File: src/rtl/clap_pkg.sv
// Shared types, defaults and sizing helper for the double-clap detector.
package clap_pkg;

  typedef enum logic [2:0] {
    IDLE,
    HIGH1,
    GAP,
    HIGH2,
    COOLDOWN
  } clap_state_e;

  localparam int unsigned DEF_ENERGY_WIDTH    = 32;
  localparam int unsigned DEF_ON_THRESHOLD    = 1000;
  localparam int unsigned DEF_OFF_THRESHOLD   = 500;
  localparam int unsigned DEF_MAX_CLAP_FRAMES = 4;
  localparam int unsigned DEF_MIN_GAP_FRAMES  = 3;
  localparam int unsigned DEF_MAX_GAP_FRAMES  = 20;
  localparam int unsigned DEF_COOLDOWN_FRAMES = 8;

  // Counter must hold the largest of the frame limits, plus one spare bit.
  function automatic int unsigned cnt_width(input int unsigned a,
                                            input int unsigned b,
                                            input int unsigned c);
    int unsigned m;
    m = a;
    if (b > m) m = b;
    if (c > m) m = c;
    return $clog2(m) + 1;
  endfunction

endpackage

File: src/rtl/energy_hysteresis.sv
// Combinational loud/quiet classifier for one energy frame.
module energy_hysteresis #(
  parameter int unsigned ENERGY_WIDTH = 32
) (
  input  logic [ENERGY_WIDTH-1:0] energy_data,
  input  logic [ENERGY_WIDTH-1:0] on_threshold,
  input  logic [ENERGY_WIDTH-1:0] off_threshold,
  output logic                    hi,
  output logic                    lo
);

  // Frames between the thresholds report neither; the FSM keeps its sense.
  assign hi = (energy_data >= on_threshold);
  assign lo = (energy_data <  off_threshold);

endmodule

File: src/rtl/clap_detector.sv
// Recognises two short loud bursts separated by a bounded quiet gap and
// toggles the light on each such double clap.
module clap_detector
  import clap_pkg::*;
#(
  parameter int unsigned ENERGY_WIDTH    = DEF_ENERGY_WIDTH,
  parameter int unsigned ON_THRESHOLD    = DEF_ON_THRESHOLD,
  parameter int unsigned OFF_THRESHOLD   = DEF_OFF_THRESHOLD,
  parameter int unsigned MAX_CLAP_FRAMES = DEF_MAX_CLAP_FRAMES,
  parameter int unsigned MIN_GAP_FRAMES  = DEF_MIN_GAP_FRAMES,
  parameter int unsigned MAX_GAP_FRAMES  = DEF_MAX_GAP_FRAMES,
  parameter int unsigned COOLDOWN_FRAMES = DEF_COOLDOWN_FRAMES,
  parameter logic        LIGHT_INIT      = 1'b0
) (
  input  logic                    clock,
  input  logic                    resetn,
  input  logic [ENERGY_WIDTH-1:0] energy_data,
  input  logic                    energy_valid,
  output logic                    energy_ready,
  output logic                    light,
  output logic                    clap_pulse
);

  localparam int unsigned CW = cnt_width(MAX_CLAP_FRAMES, MAX_GAP_FRAMES, COOLDOWN_FRAMES);

  localparam logic [ENERGY_WIDTH-1:0] ON_TH  = ENERGY_WIDTH'(ON_THRESHOLD);
  localparam logic [ENERGY_WIDTH-1:0] OFF_TH = ENERGY_WIDTH'(OFF_THRESHOLD);
  localparam logic [CW-1:0] MAX_CLAP = CW'(MAX_CLAP_FRAMES);
  localparam logic [CW-1:0] MIN_GAP  = CW'(MIN_GAP_FRAMES);
  localparam logic [CW-1:0] MAX_GAP  = CW'(MAX_GAP_FRAMES);
  localparam logic [CW-1:0] COOLDOWN_LEN = CW'(COOLDOWN_FRAMES);
  localparam logic [CW-1:0] CNT_ONE  = CW'(1);

  clap_state_e   state_q, state_d;
  logic [CW-1:0] cnt_q, cnt_d, cnt_inc;
  logic          ready_q, ready_d;
  logic          light_q, light_d;
  logic          pulse_q, pulse_d;
  logic          hi, lo, accept;

  energy_hysteresis #(
    .ENERGY_WIDTH (ENERGY_WIDTH)
  ) u_hyst (
    .energy_data   (energy_data),
    .on_threshold  (ON_TH),
    .off_threshold (OFF_TH),
    .hi            (hi),
    .lo            (lo)
  );

  assign accept  = energy_valid && ready_q;
  assign cnt_inc = (cnt_q == '1) ? cnt_q : cnt_q + CNT_ONE;
  assign ready_d = 1'b1;

  always_comb begin
    state_d = state_q;
    cnt_d   = cnt_q;
    light_d = light_q;
    pulse_d = 1'b0;
    if (accept) begin
      unique case (state_q)
        IDLE: begin
          if (hi) begin
            state_d = HIGH1;
            cnt_d   = CNT_ONE;
          end
        end
        HIGH1: begin
          if (lo) begin
            state_d = GAP;
            cnt_d   = CNT_ONE;
          end else if (cnt_q == MAX_CLAP) begin
            state_d = COOLDOWN;
            cnt_d   = '0;
          end else begin
            cnt_d = cnt_inc;
          end
        end
        GAP: begin
          // A burst arriving too early restarts the sequence as a new clap 1.
          if (hi) begin
            state_d = (cnt_q >= MIN_GAP) ? HIGH2 : HIGH1;
            cnt_d   = CNT_ONE;
          end else if (cnt_q == MAX_GAP) begin
            state_d = IDLE;
            cnt_d   = '0;
          end else begin
            cnt_d = cnt_inc;
          end
        end
        HIGH2: begin
          if (lo) begin
            light_d = ~light_q;
            pulse_d = 1'b1;
            state_d = COOLDOWN;
            cnt_d   = '0;
          end else if (cnt_q == MAX_CLAP) begin
            state_d = COOLDOWN;
            cnt_d   = '0;
          end else begin
            cnt_d = cnt_inc;
          end
        end
        COOLDOWN: begin
          if (!lo) begin
            cnt_d = '0;
          end else if (cnt_inc == COOLDOWN_LEN) begin
            state_d = IDLE;
            cnt_d   = '0;
          end else begin
            cnt_d = cnt_inc;
          end
        end
        default: begin
          state_d = IDLE;
          cnt_d   = '0;
        end
      endcase
    end
  end

  always_ff @(posedge clock or negedge resetn) begin
    if (!resetn) begin
      state_q <= IDLE;
      cnt_q   <= '0;
      ready_q <= 1'b0;
      light_q <= LIGHT_INIT;
      pulse_q <= 1'b0;
    end else begin
      state_q <= state_d;
      cnt_q   <= cnt_d;
      ready_q <= ready_d;
      light_q <= light_d;
      pulse_q <= pulse_d;
    end
  end

  assign energy_ready = ready_q;
  assign light        = light_q;
  assign clap_pulse   = pulse_q;

endmodule

File: config.mk
export PLATFORM = ihp-sg13g2
export DESIGN_NAME = clap_detector
export DESIGN_NICKNAME = d
export VERILOG_FILES = /design/src/rtl/clap_pkg.sv /design/src/rtl/energy_hysteresis.sv /design/src/rtl/clap_detector.sv
export SDC_FILE = /design/constraint.sdc
export NUM_CORES = 1
export LEC_CHECK = 0
export ABC_AREA = 1
export CAP_MARGIN = 20
export CORE_AREA = 35 35 98 101
export CTS_BUF_LIST = sg13g2_buf_4 sg13g2_buf_8
export DETAILED_ROUTE_END_ITERATION = 8
export DIE_AREA = 0 0 133 136
export DONT_BUFFER_PORTS = 1
export GPL_ROUTABILITY_DRIVEN = 1
export SLEW_MARGIN = 20
export SYNTH_ARGS = -nofsm -noshare
export SYNTH_HDL_FRONTEND = slang
export SYNTH_SLANG_ARGS = --single-unit
File: constraint.sdc
create_clock -name clock -period 1.2 [get_ports clock]
set_input_delay 0.3 -clock clock [delete_from_list [all_inputs] [get_ports clock]]
set_output_delay 0.3 -clock clock [all_outputs]
set_load 0.03 [all_outputs]
# ---- Word level (Yosys, flattened, before mapping)
# Index checks and enable logic that the tools add are counted.
dict set report totals {
  reg_bits 12
  input_bits 35
  output_inout_bits 3
  wordCells 50
}
dict set report classes {
  n_addsub 1
  order_cmp 3
  n_eq_ne 12
  mux 23
  n_bitwise 1
  n_reduce_logical 5
}
# op n
set ops {}
lappend ops {{6-bit 2-to-1 mux} 9}
lappend ops {{32-bit by 10-bit greater-or-equal comparator with 1-bit output (second input constant)} 1}
lappend ops {{32-bit by 9-bit less-than comparator with 1-bit output (second input constant)} 1}
lappend ops {{6-bit one-hot mux with 5 select lines} 1}
lappend ops {{3-bit 2-to-1 mux} 8}
lappend ops {{3-bit one-hot mux with 5 select lines} 1}
lappend ops {{6-bit by 1-bit adder with 6-bit output (second input constant)} 1}
lappend ops {{3-bit by 2-bit equality test with 1-bit output (second input constant)} 2}
lappend ops {{6-bit by 3-bit equality test with 1-bit output (second input constant)} 1}
lappend ops {{6-bit by 4-bit equality test with 1-bit output (second input constant)} 1}
lappend ops {{6-bit by 5-bit equality test with 1-bit output (second input constant)} 1}
lappend ops {{6-bit equality test (second input constant)} 1}
lappend ops {{6-bit by 2-bit greater-or-equal comparator with 1-bit output (second input constant)} 1}
lappend ops {{2-bit != test (second input constant)} 3}
lappend ops {{5-bit AND reduction} 1}
lappend ops {{3-bit by 1-bit equality test with 1-bit output (second input constant)} 1}
lappend ops {{3-bit equality test (second input constant)} 1}
lappend ops {{3-bit logical NOT} 1}
lappend ops {{1-bit 2-to-1 mux} 3}
lappend ops {{3-bit != test (second input constant)} 1}
lappend ops {{3-bit AND reduction} 1}
lappend ops {{2-bit 2-to-1 mux} 1}
lappend ops {{2-bit AND reduction} 1}
lappend ops {{1-bit logical AND} 1}
lappend ops {{1-bit inverter} 1}

# ---- Depth between registers and ports, before layout
# Gate-level depths: netlist (run 1).
dict set report logic_depth {
  depth_word 6
  ltp_mapped 12
  mapped_depth_nobuf 12
}

# ---- Cells and area by module
# Synthesis (run 1) repeated with hierarchy kept, for this count alone.
dict set report hier_totals {
  hier_cells 390
  hier_area_um2 3656.8
}
# mod n_inst cells_each area_per_inst_um2 seq_area_each_um2
set modules_own_cells {}
lappend modules_own_cells {energy_hysteresis 1 273 2210.8 0.0}
lappend modules_own_cells {clap_detector 1 117 1446.0 587.9}

# ---- Least setup slack after synthesis (run 1)
# OpenSTA, ideal clock, no wires.
dict set report synth_timing {
  path_kind {input port to flip-flop}
  startpoint {input port energy_data[26]}
  endpoint {register cnt_q[1]}
  setup_ns 0.131
  arrival_time_ns 1.002
  t_required_ns 1.069
  setup_slack_ns 0.067
  stages 9
  path_buffers 0
  cell_sequence {nor2_1 > nand2_1 > nor2_1 > nor2b_2 > nand2b_2 > nor2b_1 > nand3b_1 > nand3_1 > o21ai_1}
}
dict set report synth_via {
  elab_chain_len 3
  word_cells_on_any_way 9
  cone_classes {order compare (2); eq/ne (1); mux (5); reduce/logical (1)}
}
# element line
set synth_rtl {}
lappend synth_rtl {{start, declared} clap_detector.sv:17} ;# input logic [ENERGY_WIDTH-1:0] energy_data,
lappend synth_rtl {{32-bit by 9-bit less-than comparator with 1-bit output / 32-bit by 10-bit greater-or-equal comparator with 1-bit output (equally long branches)} {energy_hysteresis.sv:14, energy_hysteresis.sv:13}}
lappend synth_rtl {{6-bit 2-to-1 mux, or another cell as far along} clap_detector.sv:105} ;# if (!lo) begin
lappend synth_rtl {{6-bit one-hot mux with 5 select lines / 2-bit AND reduction (equally long branches)} --}
lappend synth_rtl {{end signal, assigned} clap_detector.sv:131} ;# cnt_q <= cnt_d;
lappend synth_rtl {{end, declared} clap_detector.sv:35} ;# logic [CW-1:0] cnt_q, cnt_d, cnt_inc;
# Several ways; a longest one is shown, not always the timed one.
# A chain may end at the register's enable or synchronous reset.

# ---- Worst setup path in the final report (run 1)
dict set report layout_timing {
  startpoint {register cnt_q[1]}
  endpoint {register cnt_q[2]}
}
dict set report layout_via {
  elab_chain_len 6
  word_cells_on_any_way 14
  cone_classes {add/sub (1); eq/ne (4); mux (9)}
}
# element line
set layout_rtl {}
lappend layout_rtl {{6-bit by 1-bit adder with 6-bit output / 6-bit equality test (equally long branches)} clap_detector.sv:52} ;# assign cnt_inc = (cnt_q == '1) ? cnt_q : cnt_q + CNT_ONE;
lappend layout_rtl {{6-bit 2-to-1 mux} clap_detector.sv:52}
lappend layout_rtl {{6-bit by 4-bit equality test with 1-bit output} clap_detector.sv:107} ;# end else if (cnt_inc == COOLDOWN_LEN) begin
lappend layout_rtl {{6-bit 2-to-1 mux} clap_detector.sv:107}
lappend layout_rtl {{6-bit 2-to-1 mux} clap_detector.sv:105}
lappend layout_rtl {{6-bit one-hot mux with 5 select lines *} clap_detector.sv:61} ;# unique case (state_q)
# Mark *: on every way between the ends. The rest lies on a longest branch, timed or not.

==> results by group, run 1 <==
Global routing
  • Tot GR Track Use: 0.0291
  • Initial antenna violation count: 0
  • Vias in the first global route: 841
  • Congestion Overflow GR: 0
  • Largest net degree at the start of global routing: 13
  • First-pass GRT wire length: 5.62 mm

Cells and area
  • P&R area growth vs syn: 7.24%
  • Commonest cells after routing, fill and taps aside: nand2_1, nor2_1, inv_1
  • Final Cell Area: 0.00180 mm2
  • FILL cells: 250
  • Ant. Diodes: 0
  • Commonest non-fill, non-tap cell in the layout: nand2_1
  • Final net count: 192
  • Share of post-route cells with drive strength above 1: 0.148

Status
  • Outcome: complete, no violations

Pwr
  • Static Leak: 128 nW
  • Switching Fraction: 0.215
  • Clock power frac: 0.192
  • Worst vdd ir: 9.78 mV
  • PD cells: 524 mW/mm2
  • Sequential group share of total power: 0.649
  • Pint: 0.740 mW
  • Power share of the combinational group: 0.159
  • Psw: 0.203 mW

Placed design
  • Final GP Congestion: 0.459
  • Placed instance area: 0.00175 mm2
  • Setup WS pre-CTS: -0.0518 ns
  • Input/output buffers: 0
  • Post-DP HPWL: 3.35 mm

Die
  • Row cnt: 16
  • I/O pins: 38
  • Core Area: 0.00380 mm2
  • Die W: 133 um
  • Die area: 0.0181 mm2
  • TAP cells: 0
  • Initial Utilization: 0.441
  • DIE HEIGHT: 136 um

Timing
  • Max-fanout violation count: 0
  • Fmax: 0.931 GHz
  • Setup slack after layout: 0.126 ns
  • Final setup violation count: 0
  • Final Slew Violations: 0
  • Fin crit share: 0.895
  • Slew of the pin with the lowest slew margin: 0.241 ns
  • Clk_skew: 0.000264 ns
  • Fin crit period: 1.07 ns
  • Slew HR: 0.904
  • Endpoints failing hold: 0

Setup path
  • Critical Path RT: 1.26 ns
  • Startpoint types: register
  • Reg2Reg Depth: 10
  • R2R Path End: cnt_q[2]
  • Crit path capture: cnt_q[2]
  • Critical path type: register to register
  • Critical path peak fanout: 4
  • Worst EP arrival: 1.13 ns
  • Reg2Reg Setup Slack: 0.13 ns
  • Critical Path Start: cnt_q[1]
  • Reg-to-reg critical path startpoint: cnt_q[1]
  • Crit end category: register

Detailed routing
  • WL Metal4: 148 um
  • Iteration-0 DRC Markers: 37
  • Wl on Metal2: 2.68 mm
  • DR vias/cell: 5.57
  • Post-DRT Antenna Nets: 0
  • Post-route DRC: 0
  • WL Metal3: 987 um
  • DR top layer: Metal5
  • Total Wirelength: 3.82 mm
  • Mean routed wirelength per cell: 24.7 um
  • DRT Pass-1 Iters: 7
  • Via Count: 864

Clock tree
  • Clk root buf: buf_4
  • Clk buf depth: 2
  • Sink Count: 12
  • Clock Latency Late Sink: 0.17 ns
  • Num CTS Buffers: 3
  • Clock-pin slew on the worst setup and hold paths: 0.05 ns
  • H-tree levels: 1
  • CTS tree: built

Synth
  • #FFs+latches synth: 12
  • Synthesized instance count: 143
  • Synth cell types: 24
  • Syn Area/Cell: 11.7 um2
  • Synth Net Count: 178
  • Seq/Total Area, Yosys: 0.350
  • Synth Warn #: 1
  • Synth Flop Type: dfrbpq_1
  • Cell area after synthesis: 0.00168 mm2

Worst hold path
  • Hold Path Class: primary input to async pin

Job
  • # Max-Cap Violations: 0
## timing repair
item | 4_1_cts | 5_1_grt
hold buffers | 0 | 0
resized for setup | 0 | 2
setup endpoints to repair | 0 | 4
setup buffers | 0 | 0
## cell families (layout without fill, tap and decap cells)
family	count (synthesis)	in the layout	synth area share
buf+inv	15	27	0.0508
simple gates	103	103	0.523
compound gates	11	11	0.0627
flops	12	12	0.350
xor+xnor	1	1	0.00865
other cells	1	1	0.00432
## stage by stage
step / power (mW) / TNS [ns] / hold slack, ns / util / cells
2_1_floorplan: 0.732 / 0 / 0.282 / - / 143
3_3_place_gp: 0.762 / -0.161 / 0.299 / 0.460 / 152
3_5_place_dp: 0.765 / -0.356 / 0.302 / 0.460 / 152
4_1_cts: 0.944 / 0 / 0.222 / 0.472 / 155
5_1_grt: 0.986 / -0.0512 / 0.213 / 0.473 / 155
6_report: 0.944 / 0 / 0.219 / 0.473 / 155
## worst max-delay path: stages (launching register included)
cell and delay, ns:
dfrbpq_1 0.22, nand2_1 0.10, nor2_2 0.07, inv_1 0.06, nor2_2 0.07, nand2_1 0.07
nor2_1 0.09, inv_1 0.08, o21ai_1 0.05, nand3_1 0.10, nand2_1 0.04
## power groups by stage
stage / sequential [mW] / clock, mW / combinational (mW)
6_report: 0.612 / 0.181 / 0.150
5_1_grt: 0.617 / 0.200 / 0.168
4_1_cts: 0.610 / 0.185 / 0.149
3_5_place_dp: 0.617 / 0 / 0.148
3_3_place_gp: 0.616 / 0 / 0.146
2_1_floorplan: 0.613 / 0 / 0.119
## synthesized netlist by cell type, types with 2 or more instances
library cell,n,area [um2]
dfrbpq_1,12,588
nand4_1,4,43.5
nor2_2,6,65.3
inv_2,2,14.5
nor2b_2,2,25.4
inv_1,13,70.8
nor3_1,6,54.4
o21ai_1,4,36.3
nand2_2,3,32.7
a21oi_1,6,54.4
nor2b_1,3,27.2
nand2_1,41,298
nand3_1,6,54.4
nor2_1,25,181
## layer usage
metal / vias up / track usage
Metal5: - / 0
Metal2: 352 / 0.0938
Metal1: 486 / -
Metal4: 2 / 0
Metal3: 24 / 0.0305
## worst min path at each step
stage                   from    endpoint
floorplan           cnt_q[3]    cnt_q[3]
global placement    cnt_q[3]    cnt_q[3]
detailed placement  cnt_q[3]    cnt_q[3]
CTS                   resetn    cnt_q[4]
global route          resetn    cnt_q[2]
finish                resetn  state_q[1]
## state kept, by name (all words and copies together) (netlist names)
signal	cells
light	1
energy_ready	1
state_q	3
clap_pulse	1
cnt_q	6
## final cells by class
class	count	area, um2	area share
inverter	15	85.3	0.0474
timing repair buffer	9	72.6	0.0403
clock buffer	3	43.5	0.0242
tie	1	7.26	0.00403
multi-input combinational	115	1000	0.556
sequential	12	590	0.328
No activity file was read; power rests on OpenSTA's default activity.
==> inputs of run 2 (changes only) <==
==> constraint.sdc (replaced) <==
create_clock -name clock -period 1.2 [get_ports clock]
set_input_delay 0.18 -clock clock [delete_from_list [all_inputs] [get_ports clock]]
set_output_delay 0.18 -clock clock [all_outputs]
set_load 0.03 [all_outputs]
==> run 2 against run 1 <==
  * Die area is the same
  * Register-to-register slack is essentially flat
  * Non-clock buffer count shrank 5
  * Maximum frequency shrank 0.62%
  * Critical path type unchanged
  * Critical endpoint is now state_q[2]
  * Highest routed layer is now Metal4
==> results by group, run 2 (synthesis results as in run 1) <==
Status
  • Outcome: complete, no violations

Placed design
  • Post-DP HPWL: 3.34 mm
  • Final GP Congestion: 0.459
  • Setup WS pre-CTS: 0.0248 ns
  • Input/output buffers: 0

Die
  • Die area: 0.0181 mm2
  • DIE HEIGHT: 136 um
  • Row cnt: 16
  • Initial Utilization: 0.441
  • TAP cells: 0
  • Core Area: 0.00380 mm2
  • I/O pins: 38
  • Die W: 133 um

Detailed routing
  • Mean routed wirelength per cell: 25.6 um
  • Wl on Metal2: 2.74 mm
  • DRT Pass-1 Iters: 4
  • Iteration-0 DRC Markers: 31
  • DR vias/cell: 5.53
  • WL Metal4: 55 um
  • WL Metal3: 1.05 mm
  • Via Count: 830
  • Post-DRT Antenna Nets: 0
  • Total Wirelength: 3.84 mm
  • Post-route DRC: 0

Clock tree
  • Clk root buf: buf_4
  • Sink Count: 12
  • H-tree levels: 1
  • Clk buf depth: 2
  • Post-CTS Hold Buffers: 0
  • Resized cells post-CTS: 0
  • Num CTS Buffers: 3
  • Clock-pin slew on the worst setup and hold paths: 0.05 ns
  • CTS tree: built
  • Clock Latency Late Sink: 0.17 ns
  • Postcts setup bufs: 0

Cells and area
  • Fin util: 0.463
  • Share of post-route cells with drive strength above 1: 0.147
  • Largest register by flop count: cnt_q
  • Commonest non-fill, non-tap cell in the layout: nand2_1
  • Multi-input gate area: 0.00100 mm2
  • Register area: 588 um2
  • Final net count: 187
  • FILL cells: 248
  • Ant. Diodes: 0
  • Commonest cells after routing, fill and taps aside: nand2_1, nor2_1, inv_1
  • P&R area growth vs syn: 4.97%
  • Top Registers: cnt_q: 6 flops, state_q: 3 flops
  • Largest register FFs: 6

Setup path
  • Crit end category: register
  • Reg2Reg Setup Slack: 0.12 ns
  • Worst EP arrival: 1.14 ns
  • Startpoint types: register
  • Slowest cell on the critical path: dfrbpq_1
  • CP Cell Sequence: nand2_1 -> nor2_2 -> buf_1 -> nand4_1 -> nand2_1 -> nor2b_2 -> nand2_1 -> nand2_1
  • Critical path peak fanout: 5
  • Critical Path RT: 1.25 ns
  • Crit-path max cell delay: 0.22 ns
  • Critical path type: register to register
  • Most common cell on crit path: nand2_1

Timing
  • RSZ-0062 raised after global routing: no
  • Slew of the pin with the lowest slew margin: 0.222 ns
  • Final Slew Violations: 0
  • Final setup violation count: 0
  • Fin crit period: 1.08 ns
  • Clk_skew: 0.00435 ns
  • TNS Setup: 0 ns
  • Endpoints failing hold: 0
  • Max-fanout violation count: 0
  • Fin crit share: 0.901
  • Fmax: 0.925 GHz
  • Slew HR: 0.911
  • Setup slack after layout: 0.119 ns

Pwr
  • Pint: 0.738 mW
  • Worst vdd ir: 6.37 mV
  • Sequential group share of total power: 0.651
  • Clock power frac: 0.188
  • Switching Fraction: 0.212
  • Psw: 0.198 mW
  • Static Leak: 129 nW
  • PD cells: 531 mW/mm2
  • Power share of the combinational group: 0.161

Global routing
  • Largest net degree at the start of global routing: 13
  • Metal2 GRT Util: 0.0933
  • Initial antenna violation count: 0
  • Metal3 usage: 0.0319
  • Busiest layer in global routing: Metal2
  • Congestion Overflow GR: 0
  • Metal4 Use GR: 0
  • Tot GR Track Use: 0.0294
  • Vias in the first global route: 874
  • First-pass GRT wire length: 5.72 mm

Worst hold path
  • Hold Path Class: primary input to async pin

Job
  • # Max-Cap Violations: 0
==> run 2: changes by cell type in the layout (fill, tap and decap cells not counted), sizes merged <==
cell  delta
buf      -5
==> run 2: layout make-up <==
| cell class | instances | area share |
|---|---|---|
| timing repair buffer | 4 | 0.0206 |
| multi-input combinational | 115 | 0.568 |
| tie | 1 | 0.00412 |
| sequential | 12 | 0.334 |
| inverter | 15 | 0.0484 |
| clock buffer | 3 | 0.0247 |
==> run 2: per-layer routing <==
metal / share of wire / vias up
Metal1: - / 475
Metal2: 0.71 / 343
Metal3: 0.27 / 12
Metal4: 0.014 / 0
Metal5: 0 / -
==> run 2: through the flow <==
step           instances  instance area (um2)  total power [mW]  hold WS, ns
2_1_floorplan        143                 1680             0.732        0.277
3_3_place_gp         147                 1710             0.762        0.285
5_1_grt              150                 1760             0.978       0.0967
3_5_place_dp         147                 1710             0.764        0.286
6_report             150                 1760             0.936        0.102
4_1_cts              150                 1760             0.942        0.105
==> run 2: critical path: cells and delay by family (launching register included) <==
kind | cells | cell delay (ns)
and+or+nand+nor | 7 | 0.64
buffers and inverters | 1 | 0.09
DFF | 1 | 0.22
==> run 2: final timing paths <==
path,to,start,depth (start not counted)
max,state_q[2],cnt_q[0],8
min,cnt_q[2],resetn,0
max reg2reg,state_q[2],cnt_q[0],8
min reg2reg,cnt_q[3],cnt_q[3],2
max in group asynchronous,clap_pulse,resetn,0
min in group clock,clap_pulse,energy_valid,2
==> run 2: power by group through the flow <==
stage	Clock [mW]	Combinational [mW]	Sequential [mW]
floorplan	0	0.119	0.613
global placement	0	0.146	0.616
detailed placement	0	0.148	0.616
CTS	0.182	0.151	0.609
global route	0.193	0.172	0.613
finish	0.176	0.151	0.610
==> inputs of run 3 (changes only) <==
--- a/config.mk
+++ b/config.mk
@@ -5,7 +5,6 @@
 export SDC_FILE = /design/constraint.sdc
 export NUM_CORES = 1
 export LEC_CHECK = 0
-export ABC_AREA = 1
 export CAP_MARGIN = 20
 export CORE_AREA = 35 35 98 101
 export CTS_BUF_LIST = sg13g2_buf_4 sg13g2_buf_8
==> run 3 against run 2 <==
  * Flip-flop and latch count unchanged
  * Via count up 18%
  * Sequential share of layout area down 3.1 points
  * Maximum frequency down 4.5%
  * First-iteration DRC count down 9.7%
  * Routed wire length up 18%
  * Core utilization up 4.8 points
  * Register-to-register slack worse by 0.05 ns
  * Count of clock-buffer cells in the layout unchanged
  * Worst setup slack worse by 0.050 ns
  * Combinational power up 93%
  * Largest cell class unchanged
==> results by group, run 3 <==
Clock tree
  • Sink Count: 12
  • Clock Latency Late Sink: 0.17 ns
  • Num CTS Buffers: 3
  • Clk buf depth: 2
  • H-tree levels: 1
  • Post-CTS Hold Buffers: 0
  • Clk root buf: buf_4
  • Clock-pin slew on the worst setup and hold paths: 0.05 ns
  • CTS tree: built

Cells and area
  • P&R area growth vs syn: 18.0%
  • Largest register FFs: 6
  • Top Registers: cnt_q: 6 flops, state_q: 3 flops
  • Final Cell Area: 0.00194 mm2
  • Ant. Diodes: 0
  • Non-filler cells, final: 148
  • Commonest non-fill, non-tap cell in the layout: buf_1
  • Share of post-route cells with drive strength above 1: 0.149
  • Commonest cells after routing, fill and taps aside: buf_1, nor2_1, a21oi_1
  • Largest register by flop count: cnt_q
  • Final net count: 185

Detailed routing
  • Via Count: 978
  • Post-route DRC: 0
  • WL Metal3: 1.36 mm
  • Post-DRT Antenna Nets: 0
  • DRT Pass-1 Iters: 4
  • Mean routed wirelength per cell: 30.6 um
  • Wl on Metal2: 3.08 mm
  • Total Wirelength: 4.53 mm
  • DR vias/cell: 6.61
  • Iteration-0 DRC Markers: 28
  • WL Metal4: 90 um

Die
  • Row cnt: 16
  • TAP cells: 0
  • DIE HEIGHT: 136 um
  • Die W: 133 um
  • I/O pins: 38
  • Initial Utilization: 0.433
  • Core Area: 0.00380 mm2
  • Die area: 0.0181 mm2

Pwr
  • Static Leak: 122 nW
  • PD cells: 586 mW/mm2
  • Worst vdd ir: 7.87 mV

Setup path
  • CP bufs+invs: 1
  • Critical path type: register to register
  • Critical Path Start: cnt_q[0]
  • Crit path capture: state_q[1]
  • Reg2Reg Depth: 7
  • CP top delay family: simple AND/OR/NAND/NOR gates
  • R2R Path End: state_q[1]
  • Worst EP arrival: 1.18 ns
  • Startpoint types: register
  • Critical path peak fanout: 6
  • Reg-to-reg critical path startpoint: cnt_q[0]
  • Slowest cell on the critical path: dfrbpq_1
  • Critical Path RT: 1.25 ns
  • WP depth: 7
  • CP Cell Sequence: and3_1 -> nand2_1 -> or4_1 -> a221oi_1 -> buf_2 -> o21ai_1 -> o21ai_1
  • Crit-path max cell delay: 0.24 ns
  • Crit end category: register
  • Reg2Reg Setup Slack: 0.07 ns
  • Most common cell on crit path: o21ai_1

Synth
  • Cell area after synthesis: 0.00165 mm2
  • Seq/Total Area, Yosys: 0.357
  • Synth Warn #: 1
  • Top post-synthesis cells by count: a21oi_1, nor2_1, dfrbpq_1
  • Synth cell types: 27
  • Most frequent cell after synthesis: a21oi_1
  • #FFs+latches synth: 12
  • Synth Flop Type: dfrbpq_1
  • Synth top area cells: dfrbpq_1, a21oi_1, nor2_1
  • Syn Area/Cell: 13.8 um2
  • Synth Net Count: 154
  • Synth top area share: 0.357
  • Synthesized instance count: 119
  • Area leader, netlist: dfrbpq_1

Global routing
  • Metal4 Use GR: 0
  • Initial antenna violation count: 0
  • Metal3 usage: 0.0399
  • First-pass GRT wire length: 6.78 mm
  • Congestion Overflow GR: 0
  • Largest net degree at the start of global routing: 13
  • Busiest layer in global routing: Metal2
  • Tot GR Track Use: 0.0343
  • Metal2 GRT Util: 0.105
  • Vias in the first global route: 985

Timing
  • Final Slew Violations: 0
  • Fmax: 0.884 GHz
  • Setup slack after layout: 0.0686 ns
  • Max-fanout violation count: 0
  • Slew of the pin with the lowest slew margin: 0.311 ns
  • Hold Slack: 0.102 ns
  • Clk_skew: 0.00196 ns
  • Fin crit share: 0.943
  • Fin crit period: 1.13 ns
  • TNS Setup: 0 ns
  • Slew HR: 0.876
  • Endpoints failing hold: 0
  • Final setup violation count: 0

Worst hold path
  • Hold Path Class: primary input to async pin

Placed design
  • Input/output buffers: 0
  • Placed insts: 144
  • Placed instance area: 0.00185 mm2
  • Final GP Congestion: 0.459
  • Post-DP HPWL: 3.84 mm
  • Setup WS pre-CTS: -0.0963 ns

Status
  • Outcome: complete, no violations

Job
  • # Max-Cap Violations: 0
## run 3: cell count changes after synthesis, sizes merged, moves of 3 or more
cell	change
or2	+3
nand2	-33
inv	-12
nor4	+11
nand3	-3
nor2	-17
o21ai	+7
a21oi	+8
a221oi	+3
## run 3: kinds of logic after synthesis
kind of cell	count (synthesis)	share of synthesized area
AND/OR/NAND/NOR	69	0.415
flip-flops	12	0.357
AO/OA/AOI/OAI	31	0.184
other	1	0.00441
buffers and inverters	4	0.0187
XOR/XNOR	1	0.00881
multiplexers	1	0.0121
## run 3: power breakdown
| group | internal, mW | switching [mW] |
|---|---|---|
| logic | 0.123 | 0.168 |
| registers | 0.620 | 0.0507 |
| clock network | 0.0920 | 0.0844 |
| total | 0.834 | 0.303 |
## run 3: how the worst min path moves through the flow
stage                            end  slack, ns
after floorplan           clap_pulse       0.28
after global placement      cnt_q[1]       0.29
after detailed placement    cnt_q[1]       0.29
after CTS                   cnt_q[1]       0.10
after global routing        cnt_q[1]        0.1
final                       cnt_q[0]       0.10
## run 3: repair_timing
action,4_1_cts,5_1_grt
gates resized for setup,0,5
endpoints found under the setup margin,0,5
setup buffers,0,1
endpoints found under the hold margin,0,0
## run 3: final cells by class
class	count	area, um2
multi-input combinational	102	1060
fill	231	1860
sequential	12	588
inverter	3	16.3
timing repair buffer	27	225
tie	1	7.26
clock buffer	3	43.5
## run 3: stage by stage
step,total power [mW],utilization
6_report,1.14,0.511
5_1_grt,1.19,0.511
4_1_cts,1.12,0.498
3_5_place_dp,0.945,0.486
3_3_place_gp,0.938,0.486
2_1_floorplan,0.863,-
## run 3: metal layers
| layer | up-vias | share of wire |
|---|---|---|
| Metal5 | - | 0 |
| Metal4 | 0 | 0.020 |
| Metal3 | 16 | 0.30 |
| Metal2 | 452 | 0.68 |
| Metal1 | 510 | - |
